<file path="src/rtl/bcd_updown_counter_if.sv">
// Bus bundle for bcd_updown_counter: step/clear controls in,
// count and boundary flags out.
interface bcd_updown_counter_if #(
    parameter int NUM_DIGITS = 2
);
    logic                    i_up;
    logic                    i_down;
    logic                    i_clear;
    logic [4*NUM_DIGITS-1:0] o_digits;
    logic                    o_at_max;
    logic                    o_at_min;
    logic                    o_wrap;

    modport master (
        output i_up, i_down, i_clear,
        input  o_digits, o_at_max, o_at_min, o_wrap
    );

    modport slave (
        input  i_up, i_down, i_clear,
        output o_digits, o_at_max, o_at_min, o_wrap
    );
endinterface

</file>
<file path="src/rtl/bcd_updown_counter.sv">
// Cascaded up/down digit counter with edge-triggered steps,
// optional saturation and optional hold-to-auto-repeat.
module bcd_updown_counter #(
    parameter int NUM_DIGITS    = 2,
    parameter int DIGIT_MAX     = 9,
    parameter int SATURATE      = 0,
    parameter int REPEAT_DELAY  = 0,
    parameter int REPEAT_PERIOD = 1
) (
    input  logic                 i_clk,
    input  logic                 i_rst,
    bcd_updown_counter_if.slave  io_bus
);

    localparam int C_HMAX = (REPEAT_DELAY > REPEAT_PERIOD) ?
                            REPEAT_DELAY : REPEAT_PERIOD;
    localparam int CW     = (C_HMAX < 1) ? 1 : $clog2(C_HMAX + 1);

    localparam logic [CW-1:0] C_RD_LAST =
        CW'((REPEAT_DELAY > 0) ? REPEAT_DELAY - 1 : 0);
    localparam logic [CW-1:0] C_RP_LAST =
        CW'((REPEAT_PERIOD > 0) ? REPEAT_PERIOD - 1 : 0);
    localparam logic [3:0]    C_DMAX    = 4'(DIGIT_MAX);
    localparam bit            C_RPT_EN  = (REPEAT_DELAY > 0);
    localparam bit            C_SAT     = (SATURATE != 0);

    typedef enum logic [1:0] {
        S_IDLE,
        S_DELAY,
        S_REPEAT
    } state_t;

    state_t                        r_state;
    state_t                        w_next;
    logic [CW-1:0]                 r_hold;
    logic [CW-1:0]                 w_hold_nxt;
    logic                          r_dir;
    logic                          w_dir_nxt;
    logic                          r_up_d;
    logic                          r_dn_d;
    logic [NUM_DIGITS-1:0][3:0]    r_digits;
    logic [NUM_DIGITS-1:0][3:0]    w_digits_nxt;
    logic [NUM_DIGITS-1:0][3:0]    w_inc;
    logic [NUM_DIGITS-1:0][3:0]    w_dec;
    logic [NUM_DIGITS:0]           w_cy;
    logic [NUM_DIGITS:0]           w_bw;
    logic                          r_wrap;
    logic                          w_wrap_nxt;
    logic                          w_up_req;
    logic                          w_dn_req;
    logic                          w_single;
    logic                          w_held;
    logic                          w_opp;
    logic                          w_abort;
    logic                          w_step;
    logic                          w_step_up;
    logic                          w_at_max;
    logic                          w_at_min;

    assign w_up_req = io_bus.i_up   & ~r_up_d;
    assign w_dn_req = io_bus.i_down & ~r_dn_d;
    assign w_single = w_up_req ^ w_dn_req;

    // r_dir names the direction being held while repeating.
    assign w_held  = r_dir ? io_bus.i_up : io_bus.i_down;
    assign w_opp   = r_dir ? w_dn_req : w_up_req;
    assign w_abort = io_bus.i_clear | ~w_held | w_opp;

    // Ripple chains: carry/borrow out of the top digit doubles
    // as the all-max / all-zero decode of the count register.
    assign w_cy[0] = 1'b1;
    assign w_bw[0] = 1'b1;

    for (genvar g = 0; g < NUM_DIGITS; g++) begin : g_dig
        assign w_inc[g] = !w_cy[g]               ? r_digits[g] :
                          (r_digits[g] == C_DMAX) ? 4'd0 :
                          r_digits[g] + 4'd1;
        assign w_dec[g] = !w_bw[g]               ? r_digits[g] :
                          (r_digits[g] == 4'd0)  ? C_DMAX :
                          r_digits[g] - 4'd1;
        assign w_cy[g+1] = w_cy[g] & (r_digits[g] == C_DMAX);
        assign w_bw[g+1] = w_bw[g] & (r_digits[g] == 4'd0);
    end

    assign w_at_max = w_cy[NUM_DIGITS];
    assign w_at_min = w_bw[NUM_DIGITS];

    // Edge-detect history; keeps tracking through clear.
    always_ff @(posedge i_clk) begin
        if (i_rst) begin
            r_up_d <= 1'b0;
            r_dn_d <= 1'b0;
        end else begin
            r_up_d <= io_bus.i_up;
            r_dn_d <= io_bus.i_down;
        end
    end

    // Auto-repeat state, hold counter and held direction.
    always_ff @(posedge i_clk) begin
        if (i_rst) begin
            r_state <= S_IDLE;
            r_hold  <= '0;
            r_dir   <= 1'b0;
        end else begin
            r_state <= w_next;
            r_hold  <= w_hold_nxt;
            r_dir   <= w_dir_nxt;
        end
    end

    // Next auto-repeat state.
    always_comb begin
        w_next = r_state;
        case (r_state)
            S_IDLE: begin
                if (!io_bus.i_clear && w_single && C_RPT_EN)
                    w_next = S_DELAY;
            end
            S_DELAY: begin
                if (w_abort)
                    w_next = S_IDLE;
                else if (r_hold == C_RD_LAST)
                    w_next = S_REPEAT;
            end
            S_REPEAT: begin
                if (w_abort)
                    w_next = S_IDLE;
            end
            default: w_next = S_IDLE;
        endcase
    end

    // Step strobe, step direction and hold-counter update.
    always_comb begin
        w_step     = 1'b0;
        w_step_up  = r_dir;
        w_hold_nxt = '0;
        w_dir_nxt  = r_dir;
        case (r_state)
            S_IDLE: begin
                if (!io_bus.i_clear && w_single) begin
                    w_step    = 1'b1;
                    w_step_up = w_up_req;
                    w_dir_nxt = w_up_req;
                end
            end
            S_DELAY: begin
                if (!w_abort) begin
                    if (r_hold == C_RD_LAST)
                        w_step = 1'b1;
                    else
                        w_hold_nxt = r_hold + CW'(1);
                end
            end
            S_REPEAT: begin
                if (!w_abort) begin
                    if (r_hold == C_RP_LAST)
                        w_step = 1'b1;
                    else
                        w_hold_nxt = r_hold + CW'(1);
                end
            end
            default: ;
        endcase
    end

    // Next count and wrap flag; clear beats any step.
    always_comb begin
        w_digits_nxt = r_digits;
        w_wrap_nxt   = 1'b0;
        if (io_bus.i_clear) begin
            w_digits_nxt = '0;
        end else if (w_step) begin
            if (w_step_up) begin
                if (!(w_at_max && C_SAT))
                    w_digits_nxt = w_inc;
                w_wrap_nxt = w_at_max && !C_SAT;
            end else begin
                if (!(w_at_min && C_SAT))
                    w_digits_nxt = w_dec;
                w_wrap_nxt = w_at_min && !C_SAT;
            end
        end
    end

    // Count and wrap-pulse registers.
    always_ff @(posedge i_clk) begin
        if (i_rst) begin
            r_digits <= '0;
            r_wrap   <= 1'b0;
        end else begin
            r_digits <= w_digits_nxt;
            r_wrap   <= w_wrap_nxt;
        end
    end

    assign io_bus.o_digits = r_digits;
    assign io_bus.o_at_max = w_at_max;
    assign io_bus.o_at_min = w_at_min;
    assign io_bus.o_wrap   = r_wrap;

endmodule

</file>
<file path="src/flat_wrapper.sv">
// flat-port wrapper written by rule: the top's interface ports become plain ports
module bcd_updown_counter_flat 
#(
    parameter int NUM_DIGITS    = 2,
    parameter int DIGIT_MAX     = 9,
    parameter int SATURATE      = 0,
    parameter int REPEAT_DELAY  = 0,
    parameter int REPEAT_PERIOD = 1
)
  (i_clk, i_rst, io_bus_i_up, io_bus_i_down, io_bus_i_clear, io_bus_o_digits, io_bus_o_at_max, io_bus_o_at_min, io_bus_o_wrap);
  bcd_updown_counter_if #(.NUM_DIGITS(NUM_DIGITS)) io_bus_i ();
  input  logic i_clk;
  input  logic i_rst;
  input wire logic [$bits(io_bus_i.i_up)-1:0] io_bus_i_up;
  input wire logic [$bits(io_bus_i.i_down)-1:0] io_bus_i_down;
  input wire logic [$bits(io_bus_i.i_clear)-1:0] io_bus_i_clear;
  output wire logic [$bits(io_bus_i.o_digits)-1:0] io_bus_o_digits;
  output wire logic [$bits(io_bus_i.o_at_max)-1:0] io_bus_o_at_max;
  output wire logic [$bits(io_bus_i.o_at_min)-1:0] io_bus_o_at_min;
  output wire logic [$bits(io_bus_i.o_wrap)-1:0] io_bus_o_wrap;
  assign io_bus_i.i_up = io_bus_i_up;
  assign io_bus_i.i_down = io_bus_i_down;
  assign io_bus_i.i_clear = io_bus_i_clear;
  assign io_bus_o_digits = io_bus_i.o_digits;
  assign io_bus_o_at_max = io_bus_i.o_at_max;
  assign io_bus_o_at_min = io_bus_i.o_at_min;
  assign io_bus_o_wrap = io_bus_i.o_wrap;
  bcd_updown_counter #(.NUM_DIGITS(NUM_DIGITS), .DIGIT_MAX(DIGIT_MAX), .SATURATE(SATURATE), .REPEAT_DELAY(REPEAT_DELAY), .REPEAT_PERIOD(REPEAT_PERIOD)) u_core (.i_clk(i_clk), .i_rst(i_rst), .io_bus(io_bus_i));
endmodule
</file>
<file path="config.mk">
export PLATFORM = asap7
export DESIGN_NAME = bcd_updown_counter_flat
export DESIGN_NICKNAME = d
export VERILOG_FILES = /design/src/rtl/bcd_updown_counter_if.sv /design/src/rtl/bcd_updown_counter.sv /design/src/flat_wrapper.sv
export SDC_FILE = /design/constraint.sdc
export NUM_CORES = 1
export LEC_CHECK = 0
export BUFFER_PORTS_ARGS = -buffer_cell BUFx3_ASAP7_75t_R
export CAP_MARGIN = 15
export CORE_MARGIN = 1
export CORE_UTILIZATION = 55
export CORNER = BC
export CTS_BUF_LIST = BUFx2_ASAP7_75t_R BUFx4_ASAP7_75t_R BUFx8_ASAP7_75t_R
export DETAILED_ROUTE_END_ITERATION = 12
export GPL_TIMING_DRIVEN = 0
export PLACE_DENSITY = 0.78
export SYNTH_ARGS = -nofsm -noshare
export SYNTH_HDL_FRONTEND = slang
export SYNTH_SLANG_ARGS = --single-unit
export TNS_END_PERCENT = 20
</file>
<file path="constraint.sdc">
# times in ps, capacitances in fF
create_clock -name i_clk -period 592 [get_ports i_clk]
set_clock_uncertainty 20 [all_clocks]
set_input_delay 0 -clock i_clk [delete_from_list [all_inputs] [get_ports i_clk]]
set_output_delay 0 -clock i_clk [all_outputs]
set_load 1 [all_outputs]
</file>
==> results of run 1 <==
==> where the power goes <==
part / total [µW] / internal (µW) / switching [µW]
Clock: 17.2 / 6.87 / 10.3
Combinational: 31.7 / 17.3 / 14.4
Sequential: 33.2 / 32.2 / 0.992
==> cell usage after synthesis (all sizes together) (2+ instances only) <==
cell type	count
AND2	13
AND3	6
AND4	5
AND5	3
AO21	9
AO221	3
AO33	3
AOI21	2
AOI22	2
BUF	8
DFFHQN	12
INV	14
NAND2	8
NOR2	4
OA21	9
OA211	6
OR2	2
OR3	7
OR4	5
XNOR2	3
==> critical path, cell delays in order, from the launching register on <==
cell and delay [ps]:
DFFHQNx1_ASAP7_75t_R 44, NAND2x2_ASAP7_75t_R 20, XNOR2x2_ASAP7_75t_R 33, OR5x1_ASAP7_75t_R 45, AO221x1_ASAP7_75t_R 25, OA211x2_ASAP7_75t_R 25
==> area by class of cell <==
class                           instances  area (µm²)
Sequential cell                        12        3.50
Inverter                               14       0.671
Clock buffer                            3       0.219
Buffer                                  8       0.962
Fill cell                             147        6.47
Tap cell                               36        1.05
Timing Repair Buffer                   29        2.33
Multi-Input combinational cell         93        9.72
==> state kept, by name, summed over array words and instances (netlist names) <==
name                    count
u_core.r_dir                1
u_core.io_bus.o_wrap        1
u_core.r_dn_d               1
u_core.r_up_d               1
u_core.io_bus.o_digits      8
==> kinds of logic (layout without fill, tap and decap cells) <==
family,after synthesis,after routing
AND/OR/NAND/NOR,54,54
AO/OA/AOI/OAI,35,35
buffers and inverters,22,54
flip-flops,12,12
XOR/XNOR,4,4
==> through the flow <==
stage | total power [µW] | setup slack, ps | utilization [%]
2_1_floorplan | 58.3 | 381 | -
3_3_place_gp | 63.5 | 374 | 69.1
3_5_place_dp | 63.8 | 373 | 69.1
4_1_cts | 82.0 | 378 | 74.0
5_1_grt | 84.5 | 375 | 74.0
6_report | 82.1 | 378 | 74.0
==> per-layer routing <==
layer	share of wire, %	GRT usage (%)	vias to the layer above	wire (µm)
M1	-	-	527	-
M2	38	17.6	686	117
M3	48	15.3	78	148
M4	11	2.70	10	33
M5	2.3	2.43	0	7
M6	0	0	0	0
M7	0	0	-	0
==> worst paths after layout <==
check                              end  slack (ps)
max          u_core.io_bus.o_digits[6]         378
min                       u_core.r_dir           6
max reg2reg  u_core.io_bus.o_digits[6]         378
min reg2reg       u_core.io_bus.o_wrap          47
==> timing repair <==
action / 4_1_cts / 5_1_grt
hold buffers: 14 / 0
hold endpoints to repair: 11 / 0
resized for setup: 0 / 0
==> impl_metrics.json, run 1 <==
{
  "run_status": "complete, no violations",
  "cp_max_fo": 7,
  "drive_gt1_share_pct": 53.5,
  "track_usage_pct": 7.81,
  "gp_congestion": 0.500,
  "most_frequent_cells_in_the_layout": "BUFx2_ASAP7_75t_R, BUFx3_ASAP7_75t_R, AND2x2_ASAP7_75t_R",
  "ys_warn_count": 1,
  "synth_compound_gate_area_share_pct": 26.9,
  "xor_xnor_portion_of_the_synthesized_cell_area_pct": 4.32,
  "syn-cell-area_um2": 14.9,
  "iteration_0_drc_count_of_the_detailed_router": 54,
  "fp.dieH_um": 7.20,
  "final_routed_wire_length_divided_by_cell_count_um": 1.57,
  "worst-slew-pin-transition_ps": 39.1,
  "clkSinkCount": 12,
  "worstPathRequired_ps": 602,
  "tritoncts.num_buffers": 3,
  "critical_path.startpoint_type": "flip-flop",
  "design.final.nets": 166,
  "wirelength_um": 307,
  "port-buffer-count": 15,
  "timing.final.crit_period_ps": 214,
  "vias": 1301,
  "post_synth_and_or_nand_nor_area_fraction_pct": 34.2,
  "synth.ff_latch_count": 12,
  "timing_worst_setup_path_type": "reg -> reg",
  "core_area_um2": 24.9,
  "syn_nets": 132,
  "ioPinCount": 16,
  "synth_area_leaders": "DFFHQNx1_ASAP7_75t_R, AND2x2_ASAP7_75t_R, OA21x2_ASAP7_75t_R, AO21x1_ASAP7_75t_R, BUFx6f_ASAP7_75t_R",
  "clk_path_buf_depth": 2,
  "placedInstanceArea_um2": 17.2,
  "endpoint_type_of_the_worst_setup_path": "flip-flop",
  "final-setup-viol-count": 0,
  "first_global_vias": 1233,
  "diodes_inserted": 0,
  "placed_cells_incl_taps": 178,
  "min_period_over_period_pct": 36.1,
  "whs_path_depth": 6,
  "final_hold_viol_count": 0,
  "min_path_type": "in -> reg",
  "vias_per_cell": 6.67,
  "largest_net_degree_at_the_start_of_global_routing": 11,
  "slew_headroom_pct": 87.8,
  "route.detailed.drc": 0,
  "final_cells": 195,
  "area_added_between_synthesis_and_finish_pct": 24.2,
  "rows": 18,
  "unrepaired_setup_endpoints_after_global_routing": "no",
  "cts_tree": "done",
  "dominant_combinational_cell_family_by_area_after_synthesis": "simple AND/OR/NAND/NOR gates",
  "ir_drop_mv": 1.79,
  "cts.htree.levels": 1,
  "design.die.area_um2": 51.8,
  "power_density_nw_per_um2": 4450,
  "synthFlopType": "DFFHQNx1_ASAP7_75t_R",
  "cts.root.buffer_cell": "BUFx2_ASAP7_75t_R",
  "yosysTopAreaCellShare_pct": 23.6,
  "timing.max_cap.violations": 0,
  "drtAntennaViolNets": 0,
  "final_common_cell": "BUFx2_ASAP7_75t_R",
  "finalInstanceArea_um2": 18.5,
  "r2r.worst_path.cells": 5,
  "clock_latency_ps": 31,
  "cell_type_contributing_the_most_total_cell_area_after_synthesis": "DFFHQNx1_ASAP7_75t_R",
  "min_from": "i_rst",
  "grt_first_pass_wirelength_um": 522,
  "setup_tns_ps": 0,
  "p_leak_uw": 0.0136,
  "setup.worst_path.start": "u_core.r_up_d",
  "worst_setup_hold_path_clk_slew_ps": 16,
  "synth_adder_area_share_pct": 0,
  "firstDrtPassIters": 4,
  "synth_sequential_area_ratio_pct": 23.6,
  "die_w_um": 7.20,
  "dpl_wire_length_um": 223,
  "reg2reg_from": "u_core.r_up_d",
  "floorplan.initialDensity_pct": 59.6,
  "synthCells": 127,
  "overflow": 0,
  "holdWs_ps": 6.45,
  "postCtsSetupBuffers": 0,
  "asyncSetResetFlopFracSynth_pct": 0,
  "arrival_time_of_data_at_the_critical_path_endpoint_ps": 224,
  "fmaxAchievable_mhz": 4680,
  "avgSynthCellArea_um2": 0.117,
  "max_transition_viols_final": 0,
  "post_synth_num_cell_types": 31
}
Power figures use the tool's default switching activity.
==> run 2: changes to the inputs <==
--- a/config.mk
+++ b/config.mk
@@ -8,12 +8,12 @@
 export BUFFER_PORTS_ARGS = -buffer_cell BUFx3_ASAP7_75t_R
 export CAP_MARGIN = 15
 export CORE_MARGIN = 1
-export CORE_UTILIZATION = 55
+export CORE_UTILIZATION = 53
 export CORNER = BC
 export CTS_BUF_LIST = BUFx2_ASAP7_75t_R BUFx4_ASAP7_75t_R BUFx8_ASAP7_75t_R
 export DETAILED_ROUTE_END_ITERATION = 12
 export GPL_TIMING_DRIVEN = 0
-export PLACE_DENSITY = 0.78
+export PLACE_DENSITY = 0.79
 export SYNTH_ARGS = -nofsm -noshare
 export SYNTH_HDL_FRONTEND = slang
 export SYNTH_SLANG_ARGS = --single-unit
==> constraint.sdc (replaced) <==
# times in ps, capacitances in fF
create_clock -name i_clk -period 190 [get_ports i_clk]
set_clock_uncertainty 20 [all_clocks]
set_input_delay 0 -clock i_clk [delete_from_list [all_inputs] [get_ports i_clk]]
set_output_delay 0 -clock i_clk [all_outputs]
set_load 1 [all_outputs]
==> run 2 against run 1 <==
Against the previous run:
- global-route usage grew 0.64 points
- die area grew 2.7%
- power grew to 3.3 times the previous value
- register-to-register slack lost 390 ps
- sequential share of layout area shrank 1.1 points
- the run now ends with setup timing unresolved
- setup slack lost 390 ps
- maximum frequency grew 5.4%
- flip-flop and latch count is the same
- core utilization shrank 1.2 points
- combinational power grew to 3.5 times the previous value
- sequential power grew to 3.1 times the previous value
- non-clock buffer count grew 11
==> impl_metrics.json, run 2 (synthesis results as in run 1) <==
{
  "overflow": 0,
  "floorplan.initialDensity_pct": 55.3,
  "dpl_wire_length_um": 239,
  "track_usage_pct": 8.45,
  "slew_headroom_pct": 86.5,
  "whs_endpoint": "u_core.r_dir",
  "ir_drop_mv": 5.56,
  "core_area_um2": 26.9,
  "placedInstanceArea_um2": 17.3,
  "post-route-util_pct": 72.8,
  "global_route.usage.m2_pct": 17.8,
  "design.final.nets": 177,
  "rows": 19,
  "r2r.worst_path.cells": 7,
  "port-buffer-count": 15,
  "cts_tree": "done",
  "final-setup-viol-count": 7,
  "largest_net_degree_at_the_start_of_global_routing": 11,
  "min_period_over_period_pct": 107,
  "grt_first_pass_wirelength_um": 559,
  "most_frequent_cells_in_the_layout": "BUFx3_ASAP7_75t_R, BUFx2_ASAP7_75t_R, AND2x2_ASAP7_75t_R",
  "power_density_nw_per_um2": 13800,
  "die_w_um": 7.29,
  "placed_cells_incl_taps": 180,
  "clock_latency_ps": 31,
  "vias_per_cell": 6.78,
  "critical_path.startpoint_type": "flip-flop",
  "final_routed_wire_length_divided_by_cell_count_um": 1.65,
  "area_added_between_synthesis_and_finish_pct": 31.7,
  "min_path_type": "in -> reg",
  "iteration_0_drc_count_of_the_detailed_router": 42,
  "dpl_worst_slack_ps": -23.8,
  "reg2reg_to": "u_core.io_bus.o_digits[5]",
  "timing_worst_setup_path_type": "reg -> reg",
  "drive_gt1_share_pct": 56.5,
  "cts.root.buffer_cell": "BUFx2_ASAP7_75t_R",
  "design.die.area_um2": 53.2,
  "diodes_inserted": 0,
  "fillCellCount": 147,
  "timing.final.crit_period_ps": 203,
  "fmaxAchievable_mhz": 4930,
  "p_total_uw": 270,
  "unrepaired_setup_endpoints_after_global_routing": "yes",
  "multi_input_comb_area_um2": 9.81,
  "min_from": "i_rst",
  "tritoncts.num_buffers": 3,
  "run_status": "finished with violations",
  "largest_reg_flops": 8,
  "cp_max_fo": 4,
  "vias": 1410,
  "gp_congestion": 0.501,
  "failing_checks": "setup timing",
  "finalInstanceArea_um2": 19.6,
  "firstDrtPassIters": 4,
  "timing.max_cap.violations": 0,
  "reg2reg_from": "u_core.io_bus.o_digits[0]",
  "wirelength_um": 343,
  "final_common_cell": "BUFx3_ASAP7_75t_R",
  "final_cells": 208,
  "final_hold_viol_count": 0,
  "worstPathRequired_ps": 200,
  "fp.dieH_um": 7.29,
  "postLayoutSetupSlackWorst_ps": -12.7,
  "clk_path_buf_depth": 2,
  "clkSinkCount": 12,
  "route.detailed.drc": 0,
  "worst-slew-pin-transition_ps": 43.1,
  "endpoint_type_of_the_worst_setup_path": "flip-flop",
  "global_route.usage.m3_pct": 17.7,
  "max_transition_viols_final": 0,
  "p_leak_uw": 0.0149,
  "first_global_vias": 1309,
  "drtAntennaViolNets": 0,
  "cts.htree.levels": 1,
  "ff_latch_area_um2": 3.50,
  "ioPinCount": 16,
  "whs_path_depth": 6,
  "worst_setup_hold_path_clk_slew_ps": 17,
  "m4_global_route_usage_pct": 2.84,
  "arrival_time_of_data_at_the_critical_path_endpoint_ps": 212,
  "reg2reg_slack_ps": -13,
  "global_route.peak_usage_layer": "M2"
}
run 2: changes by cell type in the layout (fill, tap and decap cells not counted):
cell and change:
BUFx3_ASAP7_75t_R +11, OR2x2_ASAP7_75t_R -1, OR2x6_ASAP7_75t_R +1
run 2: repair_timing:
action	in CTS	in global routing
hold buffers	14	0
endpoints found under the setup margin	8	8
endpoints found under the hold margin	11	0
setup buffers	11	0
gates resized for setup	1	0
pin swaps	10	3
run 2: worst max path at each step:
stage,from,endpoint,slack (ps),depth (start not counted)
final,u_core.io_bus.o_digits[0],u_core.io_bus.o_digits[5],-13,7
after detailed placement,u_core.io_bus.o_digits[0],u_core.io_bus.o_digits[6],-24,6
after floorplan,u_core.io_bus.o_digits[0],u_core.io_bus.o_digits[6],-16,6
after global routing,u_core.io_bus.o_digits[0],u_core.io_bus.o_digits[5],-15,7
after CTS,u_core.io_bus.o_digits[0],u_core.io_bus.o_digits[5],-12,7
after global placement,u_core.io_bus.o_digits[0],u_core.io_bus.o_digits[6],-23,6
run 2: power by group:
group | total, µW | internal, µW | switching (µW)
clock network | 54.5 | 21.4 | 33.1
registers | 103 | 100 | 3.17
logic | 112 | 64.1 | 47.9
total | 270 | 186 | 84.2
run 2: layer usage:
| metal | vias up | routed length (µm) |
|---|---|---|
| M6 | 0 | 0 |
| M3 | 114 | 177 |
| M5 | 0 | 11 |
| M2 | 730 | 110 |
| M1 | 549 | - |
| M4 | 17 | 43 |
| M7 | - | 0 |
run 2: per-stage QoR:
stage / hold WS, ps / TNS (ps)
4_1_cts: 7.18 / -53.9
3_5_place_dp: -3.23 / -86.3
5_1_grt: 7.41 / -83.5
2_1_floorplan: -17.1 / -34.8
3_3_place_gp: -3.51 / -76.1
6_report: 7.63 / -55.0
run 2: final cells by class:
cell class                      instances  share of cell area [%]
Buffer                                  8                    4.92
Multi-Input combinational cell         93                    50.1
Sequential cell                        12                    17.9
Clock buffer                            3                    1.12
Inverter                               14                    3.43
Timing Repair Buffer                   40                    16.8
Tap cell                               38                    5.66
run 2: critical path, stage by stage, from the launching register on:
cell and delay [ps]:
DFFHQNx1_ASAP7_75t_R 45, BUFx6f_ASAP7_75t_R 17, AND4x1_ASAP7_75t_R 26, INVx1_ASAP7_75t_R 7, OR5x1_ASAP7_75t_R 31, BUFx3_ASAP7_75t_R 18
AND3x1_ASAP7_75t_R 12, AO221x2_ASAP7_75t_R 24
==> run 3: changes to the inputs <==
--- a/config.mk
+++ b/config.mk
@@ -5,14 +5,16 @@
 export SDC_FILE = /design/constraint.sdc
 export NUM_CORES = 1
 export LEC_CHECK = 0
-export BUFFER_PORTS_ARGS = -buffer_cell BUFx3_ASAP7_75t_R
+export BUFFER_PORTS_ARGS = -buffer_cell BUFx2_ASAP7_75t_R
 export CAP_MARGIN = 15
 export CORE_MARGIN = 1
 export CORE_UTILIZATION = 53
 export CORNER = BC
 export CTS_BUF_LIST = BUFx2_ASAP7_75t_R BUFx4_ASAP7_75t_R BUFx8_ASAP7_75t_R
 export DETAILED_ROUTE_END_ITERATION = 12
+export GPL_ROUTABILITY_DRIVEN = 0
 export GPL_TIMING_DRIVEN = 0
+export MAX_ROUTING_LAYER = M5
 export PLACE_DENSITY = 0.79
 export SYNTH_ARGS = -nofsm -noshare
 export SYNTH_HDL_FRONTEND = slang
==> run 3 against run 2 <==
Against the previous run:
- the run still ends with setup timing unresolved
- largest power group is now sequential cells
- register-to-register slack lost 3 ps
- clock-buffer cell count grew 1
- cell count shrank 2.9%
- clock power grew 46%
- largest cell class unchanged
- hold slack lost 6.2 ps
- sequential power is essentially flat
- maximum frequency shrank 1.4%
- first-iteration DRC count grew 2.4%
- wire length shrank 3.8%
- flip-flop and latch count is the same
- design area shrank 3.7%
- highest routed layer unchanged
==> impl_metrics.json, run 3 (synthesis results as in run 1) <==
{
  "run_status": "finished with violations",
  "failing_checks": "setup timing",
  "placed_cells_incl_taps": 180,
  "clk_path_buf_depth": 2,
  "rows": 19,
  "vias_per_cell": 6.75,
  "fillCellCount": 141,
  "p_int_uw": 201,
  "tritoncts.num_buffers": 3,
  "die_w_um": 7.29,
  "worst-slew-pin-transition_ps": 43.2,
  "route.detailed.drc": 0,
  "cp_max_fo": 5,
  "power_density_nw_per_um2": 15100,
  "ioPinCount": 16,
  "iteration_0_drc_count_of_the_detailed_router": 43,
  "final-setup-viol-count": 7,
  "dpl_wire_length_um": 229,
  "cts.htree.levels": 1,
  "cts_tree": "done",
  "worst_setup_hold_path_clk_slew_ps": 18,
  "fmaxAchievable_mhz": 4870,
  "power_switching_uw": 83.8,
  "m4_wirelength_um": 38,
  "drtAntennaViolNets": 0,
  "largest_reg_flops": 8,
  "port-buffer-count": 15,
  "reg2reg_slack_ps": -15,
  "finalInstanceArea_um2": 18.9,
  "arrival_time_of_data_at_the_critical_path_endpoint_ps": 216,
  "worstPathRequired_ps": 200,
  "final_hold_viol_count": 0,
  "seqPwrFrac_pct": 36.3,
  "design.die.area_um2": 53.2,
  "min_period_over_period_pct": 108,
  "wl_m2_um": 105,
  "endpoint_type_of_the_worst_setup_path": "flip-flop",
  "postLayoutSetupSlackWorst_ps": -15.5,
  "cts.root.buffer_cell": "BUFx2_ASAP7_75t_R",
  "diodes_inserted": 0,
  "design.final.nets": 170,
  "most_frequent_cells_in_the_layout": "BUFx2_ASAP7_75t_R, AND2x2_ASAP7_75t_R, DFFHQNx1_ASAP7_75t_R",
  "ff_latch_area_um2": 3.50,
  "critical_path.startpoint_type": "flip-flop",
  "max_transition_viols_final": 0,
  "final_routed_wire_length_divided_by_cell_count_um": 1.63,
  "first_global_vias": 1251,
  "clock_network_fraction_of_total_power_pct": 27.8,
  "timing.max_cap.violations": 0,
  "drive_gt1_share_pct": 55.5,
  "slew_headroom_pct": 86.5,
  "final_common_cell": "BUFx2_ASAP7_75t_R",
  "multi_input_comb_area_um2": 9.72,
  "firstDrtPassIters": 4,
  "timing.final.crit_period_ps": 205,
  "ir_drop_mv": 6.43,
  "wirelength_um": 330,
  "largest_net_degree_at_the_start_of_global_routing": 11,
  "min_path_type": "in -> reg",
  "placedInstanceArea_um2": 17.1,
  "final_cells": 202,
  "m3_length_um": 174,
  "floorplan.initialDensity_pct": 55.3,
  "timing_worst_setup_path_type": "reg -> reg",
  "core_area_um2": 26.9,
  "clkSinkCount": 12,
  "area_added_between_synthesis_and_finish_pct": 26.9,
  "clock_latency_ps": 31,
  "power.share.combinational_pct": 35.9,
  "p_leak_uw": 0.0138,
  "overflow": 0,
  "sw_frac_of_total_pct": 29.4,
  "track_usage_pct": 10.8,
  "unrepaired_setup_endpoints_after_global_routing": "yes",
  "grt_first_pass_wirelength_um": 550,
  "fp.dieH_um": 7.29,
  "vias": 1364
}
-- run 3: cell types whose count changed in the layout (fill, tap and decap cells not counted), sizes merged --
cell | previous run | this run
BUF | 51 | 45
-- run 3: worst max-delay path, cell delays in order, from the launching register on --
cell and delay, ps:
DFFHQNx1_ASAP7_75t_R 45, BUFx6f_ASAP7_75t_R 17, AND4x1_ASAP7_75t_R 29, INVx1_ASAP7_75t_R 7, OR5x1_ASAP7_75t_R 31, BUFx3_ASAP7_75t_R 18
AND3x1_ASAP7_75t_R 12, AO221x2_ASAP7_75t_R 24
-- run 3: power groups by stage --
stage	clock [µW]	combinational, µW	sequential [µW]
2_1_floorplan	0	74.9	107
3_3_place_gp	0	88.6	107
3_5_place_dp	0	89.3	107
4_1_cts	79.9	101	103
5_1_grt	83.9	106	103
6_report	79.3	102	103
-- run 3: final timing paths --
kind / cells after the start / from / to
worst max-delay path: 7 / u_core.io_bus.o_digits[0] / u_core.io_bus.o_digits[5]
worst min-delay path: 5 / io_bus_i_up / u_core.r_up_d
worst max register to register: 7 / u_core.io_bus.o_digits[0] / u_core.io_bus.o_digits[5]
worst min register to register: 2 / u_core.io_bus.o_digits[6] / u_core.io_bus.o_wrap
-- run 3: final cells by class --
type / count / area share, %
buffer: 8 / 5.10
timing repair buffer: 33 / 13.1
multi-input combinational: 93 / 51.6
sequential: 12 / 18.6
inverter: 14 / 3.63
clock buffer: 4 / 2.09
tap: 38 / 5.88
-- run 3: repair_timing --
action,in CTS,in global routing
setup buffers,5,0
resized for setup,1,0
endpoints found under the setup margin,8,8
hold endpoints to repair,8,0
hold buffers,13,0
pin swaps,7,0
-- run 3: per-stage QoR --
| stage | hold slack (ps) | utilization, % | setup WS [ps] | total power, µW | setup TNS [ps] |
|---|---|---|---|---|---|
| floorplan | -17.1 | - | -16.3 | 181 | -34.8 |
| global placement | -1.58 | 63.5 | -23.3 | 195 | -75.1 |
| detailed placement | -1.20 | 63.5 | -24.0 | 196 | -82.0 |
| CTS | 0.296 | 70.2 | -13.2 | 284 | -50.3 |
| global route | 0.613 | 70.2 | -17.8 | 293 | -91.2 |
| finish | 1.41 | 70.2 | -15.5 | 285 | -62.6 |
-- run 3: metal layers --
layer | vias to the layer above | global-route usage, % | part of all wire [%]
M7 | - | - | 0
M6 | 0 | - | 0
M5 | 0 | 2.49 | 3.3
M4 | 16 | 2.36 | 12
M3 | 102 | 17.6 | 53
M2 | 710 | 17.6 | 32
M1 | 536 | - | -
